`src/rtl/param_shift_reg_if.sv`:
```
`default_nettype none
// ============================================================================
//  Module      : param_shift_reg_if
//  Description : Bus bundle for param_shift_reg. The master side (the
//                datapath driving the register) supplies the control and
//                data inputs; the slave side (the shift register) returns
//                the register contents, serial output and burst status.
//
//  Signals     : en        - clock enable for all updates and burst progress
//                mode      - operation select (HOLD/SR/SL/RR/RL/LOAD)
//                sin       - serial input bit for shift modes
//                pdata_in  - parallel load data
//                start     - burst request, sampled while idle
//                count     - number of burst shifts
//                pdata_out - current register contents
//                sout      - registered bit last shifted/rotated out
//                busy      - burst in progress
//                done      - one-cycle pulse after the final burst shift
//
//  Revision    : 1.0  initial release
// ============================================================================
interface param_shift_reg_if #(
    parameter int WIDTH = 8,
    parameter int CNT_W = 4
);
    logic             en;
    logic [2:0]       mode;
    logic             sin;
    logic [WIDTH-1:0] pdata_in;
    logic             start;
    logic [CNT_W-1:0] count;
    logic [WIDTH-1:0] pdata_out;
    logic             sout;
    logic             busy;
    logic             done;

    modport master (
        output en, mode, sin, pdata_in, start, count,
        input  pdata_out, sout, busy, done
    );

    modport slave (
        input  en, mode, sin, pdata_in, start, count,
        output pdata_out, sout, busy, done
    );
endinterface
`default_nettype wire

```
`src/rtl/param_shift_reg.sv`:
```
`default_nettype none
// ============================================================================
//  Module      : param_shift_reg
//  Description : WIDTH-bit universal register: parallel load, shift
//                left/right and rotate left/right, with clock enable,
//                registered serial output and a counted burst-shift engine
//                that performs 'count' shifts autonomously.
//
//  Ports       : clk    - rising-edge clock
//                reset  - synchronous, active-high reset (overrides en)
//                bus    - param_shift_reg_if.slave (control, data, status)
//
//  Mode codes  : 0 HOLD, 1 SR, 2 SL, 3 RR, 4 RL, 5 LOAD, 6/7 HOLD
//
//  Notes       : The interface instance must be parameterised with the same
//                WIDTH and CNT_W as this module.
//
//  Revision    : 1.0  initial release
// ============================================================================
module param_shift_reg #(
    parameter int               WIDTH     = 8,
    parameter int               CNT_W     = 4,
    parameter logic [WIDTH-1:0] RESET_VAL = '0
) (
    input  wire logic        clk,
    input  wire logic        reset,
    param_shift_reg_if.slave bus
);

    // ------------------------------------------------------------------
    // Constants
    // ------------------------------------------------------------------
    localparam logic [2:0] c_MODE_HOLD = 3'd0;
    localparam logic [2:0] c_MODE_SR   = 3'd1;
    localparam logic [2:0] c_MODE_SL   = 3'd2;
    localparam logic [2:0] c_MODE_RR   = 3'd3;
    localparam logic [2:0] c_MODE_RL   = 3'd4;
    localparam logic [2:0] c_MODE_LOAD = 3'd5;

    localparam logic [0:0] c_S_IDLE  = 1'b0;
    localparam logic [0:0] c_S_BURST = 1'b1;

    localparam logic [CNT_W-1:0] c_CNT_ZERO = '0;
    localparam logic [CNT_W-1:0] c_CNT_ONE  = {{(CNT_W-1){1'b0}}, 1'b1};

    // ------------------------------------------------------------------
    // State
    // ------------------------------------------------------------------
    logic [WIDTH-1:0] r_reg;
    logic             r_sout;
    logic             r_busy;
    logic             r_done;
    logic [0:0]       r_state;
    logic [2:0]       r_bmode;
    logic [CNT_W-1:0] r_rem;

    // ------------------------------------------------------------------
    // Next-value datapath
    // ------------------------------------------------------------------
    logic [2:0]       w_op;
    logic             w_mode_is_shift;
    logic [WIDTH-1:0] w_next_reg;
    logic             w_next_sout;

    // During a burst the latched mode drives the datapath and the live
    // mode input is ignored. A latched mode is always one of SR/SL/RR/RL,
    // so the LOAD arm below is only reachable from IDLE.
    assign w_op            = (r_state == c_S_BURST) ? r_bmode : bus.mode;
    assign w_mode_is_shift = (bus.mode >= c_MODE_SR) && (bus.mode <= c_MODE_RL);

    always_comb begin
        w_next_reg  = r_reg;
        w_next_sout = r_sout;
        case (w_op)
            c_MODE_SR: begin
                w_next_reg  = {bus.sin, r_reg[WIDTH-1:1]};
                w_next_sout = r_reg[0];
            end
            c_MODE_SL: begin
                w_next_reg  = {r_reg[WIDTH-2:0], bus.sin};
                w_next_sout = r_reg[WIDTH-1];
            end
            c_MODE_RR: begin
                w_next_reg  = {r_reg[0], r_reg[WIDTH-1:1]};
                w_next_sout = r_reg[0];
            end
            c_MODE_RL: begin
                w_next_reg  = {r_reg[WIDTH-2:0], r_reg[WIDTH-1]};
                w_next_sout = r_reg[WIDTH-1];
            end
            c_MODE_LOAD: begin
                w_next_reg  = bus.pdata_in;
            end
            c_MODE_HOLD: begin
            end
            default: begin
                // codes 6 and 7 hold
            end
        endcase
    end

    // ------------------------------------------------------------------
    // Register, serial output and burst controller
    // ------------------------------------------------------------------
    always_ff @(posedge clk) begin
        if (reset) begin
            r_reg   <= RESET_VAL;
            r_sout  <= 1'b0;
            r_busy  <= 1'b0;
            r_done  <= 1'b0;
            r_state <= c_S_IDLE;
            r_bmode <= c_MODE_HOLD;
            r_rem   <= c_CNT_ZERO;
        end else begin
            // done is a single-cycle pulse; it is cleared even when stalled
            r_done <= 1'b0;
            if (bus.en) begin
                case (r_state)
                    c_S_IDLE: begin
                        if (bus.start && w_mode_is_shift) begin
                            // A burst request wins over the single op; the
                            // register is untouched on the accepting edge.
                            if (bus.count != c_CNT_ZERO) begin
                                r_bmode <= bus.mode;
                                r_rem   <= bus.count;
                                r_state <= c_S_BURST;
                                r_busy  <= 1'b1;
                            end else begin
                                r_done  <= 1'b1;
                            end
                        end else begin
                            r_reg  <= w_next_reg;
                            r_sout <= w_next_sout;
                        end
                    end
                    c_S_BURST: begin
                        r_reg  <= w_next_reg;
                        r_sout <= w_next_sout;
                        r_rem  <= r_rem - c_CNT_ONE;
                        if (r_rem == c_CNT_ONE) begin
                            r_state <= c_S_IDLE;
                            r_busy  <= 1'b0;
                            r_done  <= 1'b1;
                        end
                    end
                    default: begin
                        r_state <= c_S_IDLE;
                        r_busy  <= 1'b0;
                    end
                endcase
            end
        end
    end

    // ------------------------------------------------------------------
    // Outputs
    // ------------------------------------------------------------------
    assign bus.pdata_out = r_reg;
    assign bus.sout      = r_sout;
    assign bus.busy      = r_busy;
    assign bus.done      = r_done;

endmodule
`default_nettype wire

```
`src/flat_wrapper.sv`:
```
// flat-port wrapper written by rule: the top's interface ports become plain ports
module param_shift_reg_flat 
#(
    parameter int               WIDTH     = 8,
    parameter int               CNT_W     = 4,
    parameter logic [WIDTH-1:0] RESET_VAL = '0
)
  (clk, reset, bus_en, bus_mode, bus_sin, bus_pdata_in, bus_start, bus_count, bus_pdata_out, bus_sout, bus_busy, bus_done);
  param_shift_reg_if #(.WIDTH(WIDTH), .CNT_W(CNT_W)) bus_i ();
  input  wire logic clk;
  input  wire logic reset;
  input wire logic [$bits(bus_i.en)-1:0] bus_en;
  input wire logic [$bits(bus_i.mode)-1:0] bus_mode;
  input wire logic [$bits(bus_i.sin)-1:0] bus_sin;
  input wire logic [$bits(bus_i.pdata_in)-1:0] bus_pdata_in;
  input wire logic [$bits(bus_i.start)-1:0] bus_start;
  input wire logic [$bits(bus_i.count)-1:0] bus_count;
  output wire logic [$bits(bus_i.pdata_out)-1:0] bus_pdata_out;
  output wire logic [$bits(bus_i.sout)-1:0] bus_sout;
  output wire logic [$bits(bus_i.busy)-1:0] bus_busy;
  output wire logic [$bits(bus_i.done)-1:0] bus_done;
  assign bus_i.en = bus_en;
  assign bus_i.mode = bus_mode;
  assign bus_i.sin = bus_sin;
  assign bus_i.pdata_in = bus_pdata_in;
  assign bus_i.start = bus_start;
  assign bus_i.count = bus_count;
  assign bus_pdata_out = bus_i.pdata_out;
  assign bus_sout = bus_i.sout;
  assign bus_busy = bus_i.busy;
  assign bus_done = bus_i.done;
  param_shift_reg #(.WIDTH(WIDTH), .CNT_W(CNT_W), .RESET_VAL(RESET_VAL)) u_core (.clk(clk), .reset(reset), .bus(bus_i));
endmodule
```
`config.mk`:
```
export PLATFORM = asap7
export DESIGN_NAME = param_shift_reg_flat
export DESIGN_NICKNAME = d
export VERILOG_FILES = /design/src/rtl/param_shift_reg_if.sv /design/src/rtl/param_shift_reg.sv /design/src/flat_wrapper.sv
export SDC_FILE = /design/constraint.sdc
export NUM_CORES = 1
export LEC_CHECK = 0
export BUFFER_PORTS_ARGS = -buffer_cell BUFx4_ASAP7_75t_R
export CAP_MARGIN = 0
export CORE_AREA = 1 1 7.8 8
export CORNER = TC
export DETAILED_ROUTE_END_ITERATION = 7
export DIE_AREA = 0 0 8.8 9
export PLACE_DENSITY_LB_ADDON = 0.08
export SKIP_CTS_REPAIR_TIMING = 1
export SYNTH_ARGS = -nofsm -noshare
export SYNTH_HDL_FRONTEND = slang
export SYNTH_SLANG_ARGS = --single-unit
```
`constraint.sdc`:
```
# times in ps, capacitances in fF
create_clock -name clk -period 315 [get_ports clk]
set_input_delay 15.75 -clock clk [delete_from_list [all_inputs] [get_ports clk]]
set_output_delay 15.75 -clock clk [all_outputs]
set_load 2 [all_outputs]
```
==> out/metrics.cfg, run 1 <==
[power_and_ir_drop]
power_density_nw_per_um2=8350
p_leak_nw=20.2
ir_worst_vdd_mv=1.71
clockPowerShare_pct=18.4
p_switching_mw=0.0672
switching_share_pct=33.5
seq_power_share_pct=43.1
cellInternalPower_mw=0.134
comb_power_share_pct=38.5
finalPower_mw=0.201

[logic_synthesis]
ys_ff_latch=19
synth.distinct_cells=28
syn_inst=162
synth-seq-area-share_pct=28.1
yosys.area.top_type=DFFHQNx1
yosysWarningCount=1
netlist_top_cells_area=DFFHQNx1 (28%), NAND2x1 (7.5%), AND2x2 (6.2%)
syn_nets=182
synth_top_area_share_pct=28.1
avgSynthCellArea_um2=0.122
syn_area_um2=19.7

[cells_and_area]
fin_nets=215
seqCellArea_um2=5.54
drive_above_1_share_pct=40.2
n_fill_cell=253
multi_input_area_um2=12.0
insertedDiodeCount=0
syn2layout_area_growth_pct=22.1

[run]
maxCapViolations=0

[clocking]
cts_tree=done
cts.sinks=19
clock_latency_ps=47
cts_root_buf=BUFx2
path_clk_slew_ps=36
clock_path_buffers=2
numCtsBuffers=3
htreeDepth=1

[global_routing]
grt_usage_pct=6.39
grt_max_degree=14
grt-ovfl-total=0
grt_pass1_wl_um=649
grt_pass1_vias=1531

[drt]
vias=1565
m4_wirelength_um=25
routed.top_layer=M5
drt_first_pass_iters=3
drt_wl_total_um=395
avgViaCountPerCell=6.41
drc=0
drt_iter0_drc=42
m2Wirelength_um=152
wl_per_cell_um=1.62
dr_wl_m3_um=196
postRouteAntennaNets=0

[critical_path]
cp.required_ps=366
r2r_slack_ps=20
cp_max_fo=13
r2r-end=u_core.bus.pdata_out[0]
cp-end-kind=flop
cpPeakStageDelay_ps=64
startpoint_type=flop
cpMostUsedCell=OR3x1
crit_buf_inv=2
slowest_stage=DFFHQNx1
r2r_start=u_core.r_state
crit_type=flop to flop
reg2regPathDepth=7
worstPathArrival_ps=346
path_cells=BUFx6f -> INVx6 -> AND2x2 -> OA222x2 -> OR3x1 -> OR3x1 -> OA211x2
cpLargestDelayFamily=simple AND/OR/NAND/NOR gates

[outcome]
status=finished, final reports clean

[timing]
tns_ps=0
finalSetupViolations=0
rsz0062_at_grt=false
relSlewSlack_pct=74.4
min_period_ps=295
hold_viol=0
worstMarginPinSlew_ps=82.0
post-route-period-util_pct=93.7
fmax_mhz=3390
drv_slew=0
finalClockSkew_ps=3.28

[placed_design]
place_hpwl_um=320
portBuffers=30
gp_congestion=0.483

[min_path]
min_from=bus_mode[2]
hold_end=u_core.r_bmode[2]
hold_depth=2
hold_class=primary input to flop

[floorplan]
die_width_um=8.80
start_util_pct=43.3
pin_count=31
fp.dieH_um=9
coreArea_um2=45.6
rows=25
dieArea_um2=79.2

-- logic make-up after synthesis --
logic type	after synthesis	synth area share (%)
AO/OA/AOI/OAI	56	35.7
XOR/XNOR	1	0.814
buffers and inverters	34	10.8
flip-flops	19	28.1
AND/OR/NAND/NOR	52	24.6
-- layer usage --
metal / vias to the layer above / track usage [%]
M1: 641 / -
M2: 825 / 13.6
M3: 75 / 13.3
M4: 24 / 1.56
M5: 0 / 2.59
M6: 0 / 0
M7: - / 0
-- layout make-up --
class / instances / share of cell area (%)
clock buffers: 4 / 1.21
repair buffers: 34 / 14.3
multi-input cells: 109 / 50.0
flip-flops and latches: 19 / 23.0
inverters: 28 / 5.39
well taps: 50 / 6.06
-- cell usage after synthesis --
cell type / number
INVx1: 27
DFFHQNx1: 19
NAND2x1: 17
AND2x2: 14
AO21x1: 11
OA211x2: 10
OA222x2: 7
OAI21x1: 7
AOI211x1: 6
AND3x1: 4
AO22x1: 4
AOI21x1: 4
OA21x2: 4
OR3x1: 4
AND4x1: 3
BUFx2: 3
NOR2x1: 3
AND5x1: 2
AO221x1: 2
BUFx12f: 2
NAND2x2: 2
AO32x1: 1
BUFx3: 1
INVx6: 1
NOR3x1: 1
OR2x2: 1
OR4x1: 1
XOR2x2: 1
-- worst reg2reg max path: cells and delay by family, from the launching register on --
kind                   cells  stage delay [ps]
and+or+nand+nor            3              123
buffers and inverters      2               47
DFF                        1               64
AOI/OAI and AO/OA          2               65
-- per-stage QoR --
| step | std cells | hold slack (ps) | cell area [µm²] | worst slack, ps | util (%) |
|---|---|---|---|---|---|
| floorplan | 162 | 17.6 | 19.7 | 48.3 | - |
| global placement | 238 | 47.8 | 23.6 | 25.5 | 51.9 |
| detailed placement | 238 | 47.8 | 23.6 | 22.1 | 51.9 |
| CTS | 242 | -10.1 | 23.9 | 19.9 | 52.5 |
| global route | 244 | 4.19 | 24.1 | 12.2 | 52.8 |
| finish | 244 | 6.02 | 24.1 | 19.9 | 52.8 |
-- worst max path at each step --
stage	cells after the start	startpoint	endpoint
after floorplan	9	u_core.r_state	u_core.bus.pdata_out[7]
after global placement	7	u_core.r_state	u_core.bus.pdata_out[0]
after detailed placement	7	u_core.r_state	u_core.bus.pdata_out[0]
after CTS	7	u_core.r_state	u_core.bus.pdata_out[0]
after global routing	7	u_core.r_state	u_core.bus.pdata_out[0]
final	7	u_core.r_state	u_core.bus.pdata_out[0]
-- sequential cells by signal, indices dropped and copies added (netlist names) --
signal / flops
u_core.bus.done: 1
u_core.bus.sout: 1
u_core.bus.pdata_out: 8
u_core.r_state: 1
u_core.r_rem: 4
u_core.bus.busy: 1
u_core.r_bmode: 3
-- layout by cell type (no fill, tap or decap), drive strengths merged, types with 2 or more instances in the layout --
cell type | synthesis | final
AOI211 | 6 | 6
OAI21 | 7 | 7
AND3 | 4 | 4
AO21 | 11 | 11
NAND2 | 19 | 19
DFFHQN | 19 | 19
OA222 | 7 | 7
AND2 | 14 | 14
OA211 | 10 | 10
AND4 | 3 | 3
AOI21 | 4 | 4
AO22 | 4 | 4
BUF | 6 | 38
INV | 28 | 28
NOR2 | 3 | 3
AO221 | 2 | 2
AND5 | 2 | 2
OA21 | 4 | 4
OR3 | 4 | 4
-- power groups by stage --
stage | clock network, mW | registers (mW) | logic (mW)
floorplan | 0 | 0.0888 | 0.0604
detailed placement | 0 | 0.0899 | 0.0771
global route | 0.0383 | 0.0871 | 0.0809
CTS | 0.0369 | 0.0867 | 0.0773
global placement | 0 | 0.0898 | 0.0764
finish | 0.0370 | 0.0866 | 0.0773
No activity file was read; power rests on OpenSTA's default activity.
==> run 2: changes to the inputs <==
- BUFFER_PORTS_ARGS: -buffer_cell BUFx4_ASAP7_75t_R -> -buffer_cell BUFx2_ASAP7_75t_R
==> out/metrics.cfg, run 2 (synthesis gave the netlist of run 1 again) <==
[drt]
avgViaCountPerCell=6.47  ; was 6.41
wl_per_cell_um=1.57  ; was 1.62 µm
dr_wl_m3_um=193  ; was 196 µm
postRouteAntennaNets=0  ; unchanged
m4_wirelength_um=29  ; was 25 µm
drt_wl_total_um=389  ; was 395 µm
drt_first_pass_iters=2  ; was 3
vias=1598  ; was 1565
drt_iter0_drc=40  ; was 42
drc=0  ; unchanged
m2Wirelength_um=146  ; was 152 µm

[min_path]
hold_class=primary input to flop  ; unchanged
min_from=bus_en  ; was bus_mode[2]

[timing]
fmax_mhz=3410  ; was 3390 MHz
whs_ps=3.69  ; was 6.02 ps
finalSetupViolations=0  ; unchanged
post-route-period-util_pct=93.1  ; was 93.7%
tns_ps=0  ; unchanged
rsz0062_at_grt=false  ; unchanged
drv_slew=0  ; unchanged
min_period_ps=293  ; was 295 ps
hold_viol=0  ; unchanged
finalClockSkew_ps=4.22  ; was 3.28 ps
relSlewSlack_pct=74.0  ; was 74.4%
worstMarginPinSlew_ps=83.2  ; was 82.0 ps

[critical_path]
crit_start=u_core.r_state  ; unchanged
worstPathArrival_ps=343  ; was 346 ps
path_cells=INVx6 -> AND2x2 -> OA222x2 -> OR3x1 -> OR3x1 -> OA211x2  ; was BUFx6f -> INVx6 -> AND2x2 -> OA222x2 -> OR3x1 -> OR3x1 -> OA211x2
slowest_stage=DFFHQNx2  ; was DFFHQNx1
startpoint_type=flop  ; unchanged
cp_max_fo=13  ; unchanged
cp-end-kind=flop  ; unchanged
crit_type=flop to flop  ; unchanged
cp.required_ps=365  ; was 366 ps
crit_buf_inv=1  ; was 2
r2r_start=u_core.r_state  ; unchanged
cpPeakStageDelay_ps=84  ; was 64 ps
cpMostUsedCell=OR3x1  ; unchanged
cpLargestDelayFamily=simple AND/OR/NAND/NOR gates  ; unchanged

[clocking]
clock_latency_ps=47  ; about the same
cts_tree=done  ; unchanged
cts_root_buf=BUFx2  ; unchanged
numCtsBuffers=3  ; unchanged
cts.sinks=19  ; unchanged
htreeDepth=1  ; unchanged
clock_path_buffers=2  ; unchanged
path_clk_slew_ps=36  ; about the same

[floorplan]
fp.dieH_um=9  ; unchanged
die_width_um=8.80  ; unchanged
coreArea_um2=45.6  ; unchanged
start_util_pct=43.3  ; unchanged
rows=25  ; unchanged
pin_count=31  ; unchanged
dieArea_um2=79.2  ; unchanged

[cells_and_area]
syn2layout_area_growth_pct=19.2  ; was 22.1%
largest_reg_flops=8  ; unchanged
fin_nets=218  ; was 215
insertedDiodeCount=0  ; unchanged
n_fill_cell=267  ; was 253
most-common-layout-cells=BUFx2 (38), INVx1 (27), DFFHQNx1 (18)  ; was BUFx4 (30), INVx1 (27), DFFHQNx1 (19)
final_common_cell=BUFx2  ; was BUFx4
drive_above_1_share_pct=41.6  ; was 40.2%

[placed_design]
place_hpwl_um=310  ; was 320 µm
portBuffers=30  ; unchanged
gp_congestion=0.483  ; about the same

[global_routing]
grt_pass1_vias=1520  ; was 1531
grt_usage_pct=6.20  ; was 6.39%
grt_pass1_wl_um=627  ; was 649 µm
grt_max_degree=14  ; unchanged
grt-ovfl-total=0  ; unchanged

[outcome]
status=finished, final reports clean  ; unchanged

[power_and_ir_drop]
power_density_nw_per_um2=8790  ; was 8350 nW/µm²
p_leak_nw=18.8  ; was 20.2 nW
ir_worst_vdd_mv=2.38  ; was 1.71 mV

[run]
maxCapViolations=0  ; unchanged

## run 2: layout make-up
| type | count | area, µm² | share of cell area (%) |
|---|---|---|---|
| multi-input combinational | 109 | 12.0 | 51.2 |
| timing repair buffer | 37 | 2.73 | 11.6 |
| sequential | 19 | 5.55 | 23.6 |
| tap | 50 | 1.46 | 6.20 |
| inverter | 28 | 1.30 | 5.52 |
| clock buffer | 4 | 0.423 | 1.80 |
## run 2: report_power, final
group          switching, mW  internal [mW]
clock network         0.0240         0.0231
registers            0.00714         0.0801
logic                 0.0360         0.0361
## run 2: through the flow
stage | std cells | util (%) | power [mW] | area, µm² | worst slack (ps)
4_1_cts | 242 | 50.8 | 0.207 | 23.1 | 7.93
6_report | 247 | 51.6 | 0.207 | 23.5 | 21.8
3_3_place_gp | 238 | 49.8 | 0.161 | 22.7 | 14.3
5_1_grt | 247 | 51.6 | 0.214 | 23.5 | 14.7
3_5_place_dp | 238 | 49.8 | 0.162 | 22.7 | 7.99
2_1_floorplan | 162 | - | 0.149 | 19.7 | 48.3
## run 2: worst register-to-register path, delay by kind of cell (launching register included)
family / cells / stage delay (ps)
AOI/OAI and AO/OA: 2 / 65
DFF: 1 / 84
and+or+nand+nor: 3 / 124
buffers and inverters: 1 / 23
## run 2: path summary, 6_finish.rpt
check | endpoint | slack (ps) | depth (start not counted)
max | u_core.bus.pdata_out[0] | 22 | 6
min | u_core.bus.done | 4 | 3
max reg2reg | u_core.bus.pdata_out[0] | 22 | 6
min reg2reg | u_core.bus.busy | 67 | 2
## run 2: routing by layer
metal | vias up | share of wire, % | track usage [%]
M5 | 0 | 5.4 | 2.36
M3 | 77 | 50 | 12.8
M6 | 0 | 0 | 0
M7 | - | 0 | 0
M1 | 647 | - | -
M4 | 22 | 7.5 | 2.19
M2 | 852 | 38 | 12.8
==> run 3: changes to the inputs <==
- PLACE_DENSITY: unset -> 0.66
- PLACE_DENSITY_LB_ADDON: 0.08 -> unset
==> out/metrics.cfg, run 3 (synthesis gave the netlist of run 1 again) <==
[cells_and_area]
syn2layout_area_growth_pct=17.2  ; was 19.2%
largest_reg_flops=8  ; unchanged
most-common-layout-cells=BUFx2 (36), INVx1 (27), DFFHQNx1 (19)  ; was BUFx2 (38), INVx1 (27), DFFHQNx1 (18)
insertedDiodeCount=0  ; unchanged
final_common_cell=BUFx2  ; unchanged
fin_nets=214  ; was 218
drive_above_1_share_pct=39.9  ; was 41.6%

[critical_path]
worstPathArrival_ps=344  ; was 343 ps
cp-end-kind=flop  ; unchanged
cpLargestDelayFamily=simple AND/OR/NAND/NOR gates  ; unchanged
crit_buf_inv=2  ; was 1
cpPeakStageDelay_ps=59  ; was 84 ps
cp_max_fo=18  ; was 13
cp.required_ps=361  ; was 365 ps
startpoint_type=flop  ; unchanged
path_cells=BUFx6f -> INVx6 -> AND2x2 -> OA222x2 -> OR3x1 -> OR3x1 -> OA211x2  ; was INVx6 -> AND2x2 -> OA222x2 -> OR3x1 -> OR3x1 -> OA211x2
slowest_stage=DFFHQNx1  ; was DFFHQNx2
cpMostUsedCell=OR3x1  ; unchanged
crit_type=flop to flop  ; unchanged

[outcome]
status=finished, final reports clean  ; unchanged

[timing]
finalSetupViolations=0  ; unchanged
post-route-period-util_pct=94.6  ; was 93.1%
relSlewSlack_pct=75.3  ; was 74.0%
drv_slew=0  ; unchanged
rsz0062_at_grt=false  ; unchanged
setup_slack_ps=17.0  ; was 21.8 ps
worstMarginPinSlew_ps=79.1  ; was 83.2 ps
min_period_ps=298  ; was 293 ps
hold_viol=0  ; unchanged
tns_ps=0  ; unchanged
whs_ps=2.13  ; was 3.69 ps
fmax_mhz=3360  ; was 3410 MHz
finalClockSkew_ps=2.61  ; was 4.22 ps

[placed_design]
portBuffers=30  ; unchanged
gp_congestion=0.500  ; was 0.483
place_hpwl_um=315  ; was 310 µm
pre_cts_slack_ps=22.9  ; was 7.99 ps

[floorplan]
fp.dieH_um=9  ; unchanged
rows=25  ; unchanged
dieArea_um2=79.2  ; unchanged
coreArea_um2=45.6  ; unchanged
die_width_um=8.80  ; unchanged
start_util_pct=43.3  ; unchanged
pin_count=31  ; unchanged

[power_and_ir_drop]
cellInternalPower_mw=0.129  ; was 0.139 mW
ir_worst_vdd_mv=1.53  ; was 2.38 mV
comb_power_share_pct=37.2  ; was 34.9%
clockPowerShare_pct=18.3  ; was 22.9%
power_density_nw_per_um2=8420  ; was 8790 nW/µm²
finalPower_mw=0.195  ; was 0.207 mW
seq_power_share_pct=44.5  ; was 42.3%
switching_share_pct=33.9  ; was 32.5%
p_switching_mw=0.0659  ; was 0.0672 mW
p_leak_nw=18.3  ; was 18.8 nW

[clocking]
clock_path_buffers=2  ; unchanged
cts.sinks=19  ; unchanged
numCtsBuffers=3  ; unchanged
cts_tree=done  ; unchanged
clock_latency_ps=45  ; was 47 ps
path_clk_slew_ps=35  ; was 36 ps
htreeDepth=1  ; unchanged
cts_root_buf=BUFx2  ; unchanged

[drt]
avgViaCountPerCell=6.53  ; was 6.47
drt_wl_total_um=391  ; was 389 µm
postRouteAntennaNets=0  ; unchanged
drc=0  ; unchanged
drt_iter0_drc=38  ; was 40
drt_first_pass_iters=2  ; unchanged
vias=1588  ; was 1598
wl_per_cell_um=1.61  ; was 1.57 µm

[global_routing]
grt_pass1_wl_um=637  ; was 627 µm
grt-ovfl-total=0  ; unchanged
grt_usage_pct=6.17  ; was 6.20%
grt_pass1_vias=1489  ; was 1520
grt_max_degree=19  ; was 14

[min_path]
hold_class=primary input to flop  ; unchanged

[run]
maxCapViolations=0  ; unchanged

[run 3: cell types whose count changed in the layout (fill, tap and decap cells not counted)]
cell	before	now
BUFx2	38	36
BUFx3	2	0
BUFx10	1	0
BUFx6f	0	1
DFFHQNx1	18	19
DFFHQNx2	1	0
[run 3: worst paths after layout]
check                                               end  slack (ps)  cells after the start       startpoint
worst max-delay path            u_core.bus.pdata_out[0]          17                      7   u_core.r_state
worst min-delay path                  u_core.r_bmode[2]           2                      2      bus_mode[2]
worst max register to register  u_core.bus.pdata_out[0]          17                      7   u_core.r_state
worst min register to register          u_core.bus.busy          67                      2  u_core.bus.busy
[run 3: worst reg2reg max path, delay by kind of cell (launching register included)]
kind | cells | stage delay [ps]
buf+inv | 2 | 48
compound gates | 2 | 64
simple gates | 3 | 127
flops | 1 | 59
[run 3: power by group through the flow]
stage	Combinational [mW]	Clock (mW)	Sequential, mW
2_1_floorplan	0.0604	0	0.0888
3_3_place_gp	0.0710	0	0.0897
3_5_place_dp	0.0719	0	0.0898
4_1_cts	0.0721	0.0365	0.0866
5_1_grt	0.0760	0.0378	0.0872
6_report	0.0724	0.0356	0.0865
[run 3: routing by layer]
layer  GRT usage (%)  vias up  wire (µm)
M7                 0        -          0
M6                 0        0          0
M5              2.47        0         22
M4              1.46       26         23
M3              12.2       67        190
M2              13.8      856        155
M1                 -      639          -
[run 3: per-stage QoR]
step	instance area, µm²	cells	utilization (%)
final	23.1	243	50.7
after floorplan	19.7	162	-
after global routing	23.1	243	50.7
after CTS	23.0	241	50.4
after global placement	22.7	237	49.8
after detailed placement	22.7	237	49.8
[run 3: final cells by class]
cell class / count / area [µm²]
repair buffers: 33 / 2.48
multi-input cells: 109 / 12.0
flip-flops and latches: 19 / 5.54
fillers: 242 / 22.5
well taps: 50 / 1.46
clock buffers: 4 / 0.292
inverters: 28 / 1.30
